--- config.mk ---
export PLATFORM = asap7
export DESIGN_NAME = celera_softstart_dacseq
export DESIGN_NICKNAME = d
export VERILOG_FILES = /design/src/rtl/celera_softstart_dacseq.sv
export SDC_FILE = /design/constraint.sdc
export NUM_CORES = 1
export LEC_CHECK = 0
export BUFFER_PORTS_ARGS = -buffer_cell BUFx2_ASAP7_75t_R
export CORE_MARGIN = 0.5
export CORE_UTILIZATION = 24
export CORNER = BC
export CTS_CLUSTER_SIZE = 24
export DETAILED_ROUTE_END_ITERATION = 10
export SYNTH_ARGS = -nofsm -noshare
export SYNTH_HDL_FRONTEND = slang
export SYNTH_SLANG_ARGS = --single-unit
export TNS_END_PERCENT = 20
--- constraint.sdc ---
# times in ps, capacitances in fF
create_clock -name clk -period 920 [get_ports clk]
set_clock_uncertainty 20 [all_clocks]
set_input_delay 230 -clock clk [delete_from_list [all_inputs] [get_ports clk]]
set_output_delay 230 -clock clk [all_outputs]
set_load 1 [all_outputs]
--- src/rtl/celera_softstart_dacseq.sv ---
// Soft-start ramp sequencer for the 6-bit R2R DAC: wakes the DAC, steps the code
// one LSB per settle handshake toward the target, and ramps back to zero on disable.
`timescale 1ns/1ps
module celera_softstart_dacseq #(
    parameter int unsigned TIMEOUT_W = 5,
    parameter int unsigned TIMEOUT   = 24
) (
    input  logic       clk,
    input  logic       rst_n,
    input  logic       en,
    input  logic [5:0] target,
    input  logic [7:0] step_div,
    input  logic       ok_dac,
    output logic [5:0] dac_code,
    output logic       strobe_dac,
    output logic       global_dac,
    output logic       ramp_busy,
    output logic       ramp_done,
    output logic       fault
);

    typedef enum logic [2:0] {
        S_IDLE,
        S_WAKE,
        S_HOLD,
        S_STEP,
        S_SETTLE,
        S_DONE,
        S_FAULT
    } state_t;

    localparam logic [TIMEOUT_W-1:0] TMO_LAST = TIMEOUT_W'(TIMEOUT - 1);
    localparam logic [TIMEOUT_W-1:0] BLANK    = TIMEOUT_W'(2);

    state_t               state_q, state_d;
    logic                 ok_s1_q, ok_s2_q;
    logic [TIMEOUT_W-1:0] tmo_q, tmo_d;
    logic [7:0]           dwell_q, dwell_d;
    logic [5:0]           code_q, code_d;
    logic                 strobe_q, strobe_d;
    logic                 gdac_q, gdac_d;
    logic                 busy_q, busy_d;
    logic                 done_q, done_d;
    logic                 fault_q, fault_d;

    logic [5:0] tgt_e;
    logic [7:0] div_e;
    logic       dwell_exp;
    logic       tmo_exp;
    logic       blank_done;

    assign tgt_e      = en ? target : '0;
    assign div_e      = (step_div == '0) ? 8'd1 : step_div;
    assign dwell_exp  = (dwell_q >= (div_e - 8'd1));
    assign tmo_exp    = (tmo_q == TMO_LAST);
    // The timeout counter doubles as the SETTLE blanking timer.
    assign blank_done = (tmo_q >= BLANK);

    always_comb begin
        state_d = state_q;
        code_d  = code_q;
        dwell_d = dwell_q;
        tmo_d   = '0;
        case (state_q)
            S_IDLE: begin
                if (en) state_d = S_WAKE;
            end
            S_WAKE: begin
                tmo_d = tmo_q + TIMEOUT_W'(1);
                if (!en) begin
                    state_d = S_IDLE;
                end else if (ok_s2_q) begin
                    state_d = S_HOLD;
                    dwell_d = '1;
                end else if (tmo_exp) begin
                    state_d = S_FAULT;
                end
            end
            S_HOLD: begin
                dwell_d = dwell_q + 8'd1;
                if (dwell_exp) begin
                    if (code_q == tgt_e) begin
                        state_d = en ? S_DONE : S_IDLE;
                    end else begin
                        state_d = S_STEP;
                        code_d  = (tgt_e > code_q) ? code_q + 6'd1 : code_q - 6'd1;
                    end
                end
            end
            S_STEP: begin
                state_d = S_SETTLE;
            end
            S_SETTLE: begin
                tmo_d = tmo_q + TIMEOUT_W'(1);
                if (blank_done && ok_s2_q) begin
                    state_d = S_HOLD;
                    dwell_d = '0;
                end else if (tmo_exp) begin
                    state_d = S_FAULT;
                end
            end
            S_DONE: begin
                if (!en || (tgt_e != code_q)) begin
                    state_d = S_HOLD;
                    dwell_d = '1;
                end
            end
            S_FAULT: begin
                if (!en) begin
                    state_d = S_IDLE;
                    code_d  = '0;
                end
            end
            default: begin
                state_d = S_IDLE;
                code_d  = '0;
            end
        endcase

        strobe_d = (state_d == S_STEP);
        gdac_d   = (state_d != S_IDLE);
        busy_d   = (state_d == S_WAKE) || (state_d == S_STEP) ||
                   (state_d == S_SETTLE) || (state_d == S_HOLD);
        done_d   = (state_d == S_DONE);
        fault_d  = (state_d == S_FAULT);
    end

    always_ff @(posedge clk or negedge rst_n) begin
        if (!rst_n) begin
            state_q  <= S_IDLE;
            ok_s1_q  <= 1'b0;
            ok_s2_q  <= 1'b0;
            tmo_q    <= '0;
            dwell_q  <= '0;
            code_q   <= '0;
            strobe_q <= 1'b0;
            gdac_q   <= 1'b0;
            busy_q   <= 1'b0;
            done_q   <= 1'b0;
            fault_q  <= 1'b0;
        end else begin
            state_q  <= state_d;
            ok_s1_q  <= ok_dac;
            ok_s2_q  <= ok_s1_q;
            tmo_q    <= tmo_d;
            dwell_q  <= dwell_d;
            code_q   <= code_d;
            strobe_q <= strobe_d;
            gdac_q   <= gdac_d;
            busy_q   <= busy_d;
            done_q   <= done_d;
            fault_q  <= fault_d;
        end
    end

    assign dac_code   = code_q;
    assign strobe_dac = strobe_q;
    assign global_dac = gdac_q;
    assign ramp_busy  = busy_q;
    assign ramp_done  = done_q;
    assign fault      = fault_q;

endmodule

-- Yosys cells after proc, flatten, opt, wreduce, memory -nomap -nowiden
Cells that the tools add are included.
- flip-flop bits (word level): 29
- input bits: 18
- output and inout port bits: 11
- word-level logic and storage cells: 80
- add/subtract/negate cells: 5
- order comparisons: 3
- eq/ne operators: 22
- mux-type cells: 24
- bitwise logic cells: 1
- reduce and logical (&&, ||, !) cells: 14
- operator list (kind ; count):
    $mux W8 ; 5
    $pmux W8 S4 ; 1
    $mux W3 ; 10
    $mux W6 ; 5
    $pmux W3 S7 ; 1
    $eq A3 B3 Y1 const B ; 6
    $pmux W6 S3 ; 1
    $ne A2 B2 Y1 const B ; 7
    $eq A3 B2 Y1 const B ; 4
    $add A8 B1 Y8 const B ; 1
    $ge A8 B8 Y1 ; 1
    $logic_not A8 Y1 ; 1
    $sub A8 B1 Y8 const B ; 1
    $add A6 B1 Y6 const B ; 1
    $eq A3 B1 Y1 const B ; 2
    $eq A6 B6 Y1 ; 1
    $gt A6 B6 Y1 ; 1
    $ne A6 B6 Y1 ; 1
    $sub A6 B1 Y6 const B ; 1
    $add A5 B1 Y5 const B ; 1
    $eq A5 B5 Y1 const B ; 1
    $ge A5 B2 Y1 const B ; 1
    $mux W5 ; 1
    $reduce_and A5 Y1 ; 1
    10 further kinds ; 13

-- Longest topological paths before layout
Gate-level depths: netlist of run 1.
- depth after elaboration: 10
- mapped depth: 16
- gate-level depth less buffers: 15

-- Worst setup path after synthesis of run 1
Ideal clock, no wire load.
- path type: in2reg
- start point: input port en
- end point: register code_q[5] (netlist: dac_code[5])
- setup time: 15.2 ps
- arrival time: 505.1 ps
- data required time: 884.8 ps
- path slack: 379.7 ps
- stages on the path: 14
- path buffers: 2
- cells stage by stage: BUFx2 INVx1 AO21x1 AO221x1 BUFx3 NAND2x1 FAx1 INVx1 FAx1 OR3x1 OR3x1 AO21x1 AND3x1 AOI21x1
- word-level cells in the longest chain between the ends: 6
- elaborated cells between the ends (all ways): 10
- classes of those cells: order compare (1); eq/ne (3); mux (5); reduce/logical (1)
- RTL lines (what ; line ; text):
    start: declaration ; 10 ; input logic en,
    $mux W6 ; 52 ; assign tgt_e = en ? target : '0;
    $gt A6 B6 Y1 ; 86 ; code_d = (tgt_e > code_q) ? code_q + 6'd1 : code_q - 6'd1;
    $mux W6 ; 86 ;
    $mux W6 ; 82 ; if (code_q == tgt_e) begin
    $mux W6 ; 81 ; if (dwell_exp) begin
    $pmux W6 S3 ; 64 ; case (state_q)
    end signal: assignment ; 147 ; code_q <= code_d;
    end: declaration ; 39 ; logic [5:0] code_q, code_d;
Parallel ways exist; a longest one is shown, timed or not. The select of a mux whose other input is x is not followed.
A chain may end at the register's enable or synchronous reset.

-- Worst setup path in the final report of run 1
Same ends and word-level chain as after synthesis.

==> results of run 1 <==
## flip-flops by register name, indices dropped and copies added, names as in the netlist
name        flops
ok_s1_q         1
strobe_dac      1
dwell_q         8
global_dac      1
fault           1
ramp_busy       1
ramp_done       1
ok_s2_q         1
dac_code        6
tmo_q           5
state_q         3
## worst paths after layout
path / startpoint / to / slack (ps)
max reg2reg: dac_code[3] / dac_code[5] / 524
min: ok_s1_q / ok_s2_q / 11
max in group asynchronous: rst_n / state_q[0] / 676
max: en / dac_code[5] / 382
min reg2reg: ok_s1_q / ok_s2_q / 11
min in group asynchronous: rst_n / dac_code[2] / 182
## power by group
part | switching (mW) | total (mW) | internal [mW] | leakage [nW]
sequential | 0.0280 | 0.0977 | 0.0697 | 3.26
clock | 0.0191 | 0.0382 | 0.0191 | 0.647
combinational | 0.116 | 0.221 | 0.105 | 17.1
total | 0.163 | 0.357 | 0.194 | 21.0
## metrics by stage
step                      total power, mW  cell area [sq um]
after floorplan                     0.300               36.3
after global placement              0.318               39.5
after detailed placement            0.320               39.5
after CTS                           0.358               40.3
after global routing                0.372               40.3
final                               0.357               40.3
## worst max-delay path: cells and delay by family
kind	cells	cell delay (ps)
buf+inv	2	39
simple gates	7	160
compound gates	3	65
fa+ha+maj	2	47
## cell type report
cell class / instances / area share
Multi-Input combinational cell: 202 / 0.518
Sequential cell: 29 / 0.273
Clock inverter: 2 / 0.00398
Inverter: 39 / 0.0423
Timing Repair Buffer: 28 / 0.0506
Clock buffer: 6 / 0.0170
Tap cell: 88 / 0.0637
Tie cell: 29 / 0.0315
## Yosys cell counts (all sizes together)
cell	n	area share
OA211	3	0.010
OR5	1	0.0037
OAI22	2	0.0083
OR2	9	0.022
AND2	14	0.037
OR4	9	0.026
AOI22	2	0.0083
OAI21	16	0.053
MAJ	3	0.011
AND4	6	0.017
NOR3	3	0.017
NOR2	7	0.017
XOR2	5	0.023
XNOR2	3	0.014
AOI21	7	0.023
AND3	18	0.045
OA33	1	0.0042
FA	3	0.017
BUF	15	0.041
OR3	34	0.086
DFFASRHQN	29	0.31
TIEHI	1	0.0012
OA21	8	0.023
NAND2	18	0.045
AND5	1	0.0033
AO32	3	0.010
AO221	2	0.0083
INV	39	0.049
AO21	24	0.060
## metal layers
layer  vias up  wire [um]  part of all wire
M7           -          0                 0
M6           0          0                 0
M5           0         12             0.018
M4          13         52             0.077
M3         140        322              0.48
M2        1514        289              0.43
M1        1044          -                 -
## cells in the final DEF (no fill, tap or decap), drive strengths merged, types with 8 or more instances in the layout
master     synthesis  layout
NAND2             18      18
OR2                9       9
TIEHI              1      29
AND2              14      14
OR3               34      34
OA21               8       8
AND3              18      18
OAI21             16      16
INV               39      41
DFFASRHQN         29      29
OR4                9       9
AO21              24      24
BUF               15      34
## kinds of logic after synthesis
group	share of synthesized area
xor+xnor	0.0370
fa+ha+maj	0.0287
simple gates	0.321
flops	0.314
other cells	0.00125
buf+inv	0.0894
compound gates	0.209
==> out/qor.txt, run 1 <==
Status = completed
Worst R2R Path Depth = 13
Setup_tns = 0 ps
Setup violators final = 0
Largest net degree at the start of global routing = 30
Relative slew slack = 0.690
Vias in the first global route = 2,467
Yosys reg bits = 29
Clock Latency Late Sink = 41 ps
WHS = 11.3 ps
CTS Buffer Depth = 2
CTS tree = built
Post-layout util = 0.282
Cell count after synthesis = 286
Syn Std Cell Area = 35.1 sq um
Die area = 171 sq um
Crit path DAT = 544 ps
Tcrit/Tclk final = 0.584
Nets = 355
CORE AREA = 143 sq um
Startpoint types = input pin
Placed cells = 415
Wirelength, routed = 676 um
Vias per cell = 6.41
DRT iter0 DRCs = 84
IO buf count = 28
FF/Latch Area = 11.0 sq um
Syn. warnings = 1
Maxcap violations = 0
GRT M4 Usage = 0.0141
First-pass GRT wire length = 1.09 mm
DRT Pass-1 Iters = 3
Multi-input gate area = 20.9 sq um
Worst path cell trace = BUFx2 -> NAND2x1 -> AND2x2 -> OR4x1 -> AO221x1 -> NAND2x1 -> FAx1 -> INVx1 -> FAx1 -> OR3x1 -> OR3x1 -> AO21x1 -> AND3x1 -> AOI21x1
Final worst setup slack = 382 ps
Area grow syn2layout = 15.0%
Mean Syn Cell Area = 0.123 sq um
Gpl congestion = 0.528
Pwr Density = 8860 nW/um^2
Cell variety after synth = 38
H-tree Lvls = 2
Die height = 13.1 um
DRC violations left = 0
Gr busiest metal = M2
Root buf cell = BUFx4
Core Rows = 44
Post-CTS Resized = 0
Sinks on the clock net = 29
GRT Residual Overflow = 0
Fillcell total = 690
Crit Path Max Fanout = 12
F_max = 1.86 GHz
Cell count of the worst hold path = 1
Setup crit end kind = flip-flop
Share of cells above drive strength 1 = 0.263
Worst min-delay path class = flip-flop to flip-flop
VDD IR max = 1300 uV
CP peak stage delay = 42 ps
WS Path Type = input pin to flip-flop
DP HPWL = 511 um
Die W = 13.1 um
RSZ-0062 raised after global routing = no
Postcts setup bufs = 0
Starting density of the core = 0.245
Final Max Slew Viols = 0
I/O pins = 29
Post-DRT Antenna Nets = 0
WL/cell = 1.60 um
Slowest CP cell = NAND2x1
Gr usage total = 0.0498
Final min period = 538 ps
# diodes = 0
M2 GRT Util = 0.123
Worst EP required = 926 ps
Hold buffers post-CTS = 0
Least-Margin Pin Slew = 99.1 ps
Reg clk slew, reported paths = 15 ps
Pre-CTS WS = 340 ps
Endpoints failing hold = 0
Vias after detailed routing = 2,711
TritonCTS buffer count = 5
GR Util M3 = 0.0946
Seq/Total Area, Yosys = 0.314
Non-Filler Instances = 423
Leakage power = 21.0 nW
Note: power is estimated with default switching activity, not from simulation.
==> inputs of run 2 (changes only) <==
clock period = 440 ps   (was 920 ps; I/O delays follow)
==> out/qor.txt, run 2 (same netlist as run 1, synthesis figures left out) <==
Setup crit end kind = flip-flop
Gpl congestion = 0.546
Die area = 171 sq um
Worst path bufs/invs = 2
Starting density of the core = 0.245
Max FFs per register = 8
GRT Residual Overflow = 0
Startpoint types = input pin
Highest-count cells in the layout ignoring fill and taps = INVx1 (39), OR3x1 (31), DFFASRHQNx1 (29), TIEHIx1 (29), BUFx2 (28)
Crit Path Max Fanout = 12
M2 GRT Util = 0.124
Postcts setup bufs = 0
Vias after detailed routing = 2,661
Largest net degree at the start of global routing = 30
GR Util M3 = 0.0968
DP HPWL = 509 um
DRC violations left = 0
WS Path Type = input pin to flip-flop
Die height = 13.1 um
IO buf count = 28
VDD IR max = 2770 uV
I/O pins = 29
Post-DRT Antenna Nets = 0
Gr busiest metal = M2
DRT Pass-1 Iters = 4
Worst EP required = 447 ps
H-tree Lvls = 2
Reg clk slew, reported paths = 16 ps
Die W = 13.1 um
Relative slew slack = 0.688
CTS tree = built
Gr usage total = 0.0502
TritonCTS buffer count = 5
Worst min-delay path class = flip-flop to flip-flop
Maxcap violations = 0
CP delay by family, top = simple AND/OR/NAND/NOR gates
Dpl cell area = 39.7 sq um
Share of cells above drive strength 1 = 0.269
DRT iter0 DRCs = 57
Slowest CP cell = OR3x1
GRT M4 Usage = 0.0138
Least-Margin Pin Slew = 99.9 ps
Final Max Slew Viols = 0
First-pass GRT wire length = 1.11 mm
Root buf cell = BUFx4
Pwr Density = 18,500 nW/um^2
Final min period = 365 ps
Most common cell after layout, fill and taps aside = INVx1
Status = completed
WHS = 11.3 ps
CTS Buffer Depth = 2
Tcrit/Tclk final = 0.830
Core Rows = 44
Hold buffers post-CTS = 0
Clock Latency Late Sink = 41 ps
Largest Register = dwell_q
Vias in the first global route = 2,440
RSZ-0062 raised after global routing = no
Post-CTS Resized = 0
CP peak stage delay = 28 ps
Worst path cell trace = BUFx2 -> NAND2x1 -> AND2x2 -> OR4x1 -> AO221x1 -> NAND2x1 -> FAx1 -> INVx1 -> FAx1 -> OR3x1 -> OR3x1 -> AO21x1 -> AND3x1 -> AOI21x1
Vias per cell = 6.25
Leakage power = 21.3 nW
F_max = 2.74 GHz
Wirelength, routed = 675 um
Setup_tns = 0 ps
Setup violators final = 0
Crit path DAT = 372 ps
Nets = 358
Area grow syn2layout = 15.7%
WL/cell = 1.58 um
Post-Layout Inst Area = 40.6 sq um
CORE AREA = 143 sq um
Endpoints failing hold = 0
Sinks on the clock net = 29
# diodes = 0
run 2: worst register-to-register path, delay by kind of cell, from the launching register on:
| family | cells | stage delay (ps) |
|---|---|---|
| and+or+nand+nor | 6 | 105 |
| DFF | 1 | 61 |
| AOI/OAI and AO/OA | 4 | 51 |
| adders and majority gates | 2 | 47 |
| xor gates and xnor gates | 1 | 33 |
| buffers and inverters | 2 | 19 |
run 2: layer usage:
layer | vias up | wire length, um
M1 | 1048 | -
M2 | 1479 | 283
M3 | 123 | 327
M4 | 11 | 53
M5 | 0 | 10
M6 | 0 | 0
M7 | - | 0
run 2: final timing paths:
check                                  from     endpoint  slack (ps)  cells after the start
worst max-delay path                     en  dac_code[5]          75                     14
worst min-delay path                ok_s1_q      ok_s2_q          11                      1
worst max register to register  dac_code[5]  dac_code[5]          92                     15
worst min register to register      ok_s1_q      ok_s2_q          11                      1
max in group asynchronous             rst_n   dwell_q[4]         315                      1
min in group asynchronous             rst_n  dac_code[2]          62                      1
run 2: metrics by stage:
step            util  setup slack, ps  power [mW]  cells
2_1_floorplan      -             19.7       0.628    314
3_3_place_gp   0.278             35.6       0.668    418
3_5_place_dp   0.278             33.6       0.672    418
4_1_cts        0.284             75.1       0.753    426
5_1_grt        0.284             64.8       0.783    426
6_report       0.284             74.9       0.750    426
run 2: layout make-up:
class / instances / area (sq um)
timing repair buffer: 31 / 2.30
sequential: 29 / 11.0
tie: 29 / 1.27
tap: 88 / 2.57
fill: 662 / 102
clock buffer: 6 / 0.685
multi-input combinational: 202 / 20.9
inverter: 39 / 1.71
clock inverter: 2 / 0.160
run 2: power by group:
| group | internal (mW) | switching [mW] | leakage (nW) | total (mW) |
|---|---|---|---|---|
| combinational | 0.224 | 0.242 | 17.4 | 0.466 |
| sequential | 0.146 | 0.0583 | 3.26 | 0.204 |
| clock | 0.0399 | 0.0402 | 0.647 | 0.0801 |
| total | 0.409 | 0.341 | 21.3 | 0.750 |
==> inputs of run 3 (changes only) <==
clock period = 295 ps   (was 440 ps; I/O delays follow)
==> out/qor.txt, run 3 (same netlist as run 1, synthesis figures left out) <==
DRC violations left = 0
Least-Margin Pin Slew = 100 ps
Starting density of the core = 0.245
H-tree Lvls = 2
CP delay by family, top = adder cells
Vias after detailed routing = 2,840
Tot Pwr = 1.25 mW
CORE AREA = 143 sq um
M2 wire length = 294 um
Final Max Slew Viols = 0
M4 routed wirelength = 39 um
Tcrit/Tclk final = 1.10
Setup_tns = -75.8 ps
Wirelength, routed = 705 um
Gpl congestion = 0.570
Dpl cell area = 43.7 sq um
Max FFs per register = 8
Startpoint types = flip-flop
Setup violators final = 3
Root buf cell = BUFx4
Worst EP required = 304 ps
Die height = 13.1 um
Post-DRT Antenna Nets = 0
TritonCTS buffer count = 5
GRT Residual Overflow = 0
Worst path cell trace = XNOR2x2 -> OR3x1 -> AO21x1 -> AND2x2 -> OAI22x1 -> NAND2x2 -> FAx1 -> INVx1 -> FAx1 -> FAx1 -> XOR2x2 -> AND3x1 -> AO21x1
Status = finished, violations left
Hold EP = ok_s2_q
Worst R2R Path Depth = 13
F_max = 3.09 GHz
CTS tree = built
I/O pins = 29
Setup crit end kind = flip-flop
Largest net degree at the start of global routing = 30
CTS Buffer Depth = 2
Most common cell after layout, fill and taps aside = BUFx3
Clock Latency Late Sink = 40 ps
CP peak stage delay = 48 ps
DRT Pass-1 Iters = 3
Post-layout util = 0.312
Die W = 13.1 um
Wire length on M3 = 357 um
Gr usage total = 0.0533
Final min period = 324 ps
Post-CTS Resized = 0
Area grow syn2layout = 27.2%
WS Path Type = flip-flop to flip-flop
Final worst setup slack = -29.0 ps
Endpoints failing hold = 0
Pwr Density = 28,100 nW/um^2
VDD IR max = 5540 uV
Worst Min Path Start = ok_s1_q
Cell count of the worst hold path = 1
Post-Layout Inst Area = 44.6 sq um
Largest Register = dwell_q
Maxcap violations = 0
Core Rows = 44
Crit path DAT = 333 ps
Leakage power = 25.2 nW
Die area = 171 sq um
Critical Path Most Common Cell = FAx1
IO buf count = 28
DP HPWL = 564 um
Crit Path Max Fanout = 3
WL/cell = 1.50 um
Sinks on the clock net = 29
Relative slew slack = 0.686
Vias per cell = 6.06
R2r startpoint = dac_code[5]
Failing checks = setup timing
Worst min-delay path class = flip-flop to flip-flop
Nets = 402
First-pass GRT wire length = 1.18 mm
Slowest CP cell = DFFASRHQNx1
Pre-CTS WS = -71.2 ps
FF-to-FF setup slack = -29 ps
Worst path bufs/invs = 1
Highest-count cells in the layout ignoring fill and taps = BUFx3 (45), INVx1 (38), OR3x1 (31)
Vias in the first global route = 2,729
RSZ-0062 raised after global routing = yes
RR Endpoint = dac_code[4]
# diodes = 0
Reg clk slew, reported paths = 15 ps
DRT iter0 DRCs = 46
Share of cells above drive strength 1 = 0.357
==> run 3: cell count changes in the layout (fill, tap and decap cells not counted) <==
cell	change
BUFx6f	+2
BUFx8	-1
NAND2x1	-1
BUFx3	+42
INVx1	-1
BUFx12	+1
INVx2	+1
NAND2x2	+1
INVx4	-1
==> run 3: metal layers <==
metal | track usage | share of wire
M2 | 0.124 | 0.42
M3 | 0.111 | 0.51
M4 | 0.0122 | 0.055
M5 | 0.0102 | 0.018
M6 | 0 | 0
M7 | 0 | 0
==> run 3: stage by stage <==
step,instances,hold slack (ps)
2_1_floorplan,314,10.8
3_3_place_gp,461,11.1
3_5_place_dp,461,11.1
4_1_cts,469,10.6
5_1_grt,469,10.0
6_report,469,11.3
==> run 3: what timing repair did <==
action | CTS | global route
setup endpoints to repair | 3 | 4
setup buffers | 1 | 0
pin swaps | 6 | 1
hold buffers | 0 | 0
gates cloned | 0 | 0
==> run 3: layout make-up <==
type	instances	area (sq um)
fillers	700	98.5
multi-input cells	202	21.0
flip-flops and latches	29	11.0
repair buffers	75	6.27
well taps	88	2.57
inverters	39	1.72
tie cells	29	1.27
clock buffers	6	0.744
clock inverters	1	0.0729
==> run 3: where the power goes <==
part	internal [mW]	switching [mW]	total [mW]	leakage (nW)
Clock	0.0650	0.0546	0.120	0.658
Combinational	0.440	0.429	0.869	21.3
Sequential	0.217	0.0487	0.266	3.26
Total	0.722	0.533	1.25	25.2
==> run 3: worst max-delay path by stage <==
stage | slack, ps | cells after the start | start | to
floorplan | -64 | 14 | target[5] | dac_code[5]
global placement | -67 | 16 | target[5] | dac_code[5]
detailed placement | -71 | 16 | target[5] | dac_code[5]
CTS | -31 | 15 | dac_code[5] | dac_code[5]
global route | -42 | 13 | dac_code[5] | dac_code[4]
finish | -29 | 13 | dac_code[5] | dac_code[4]
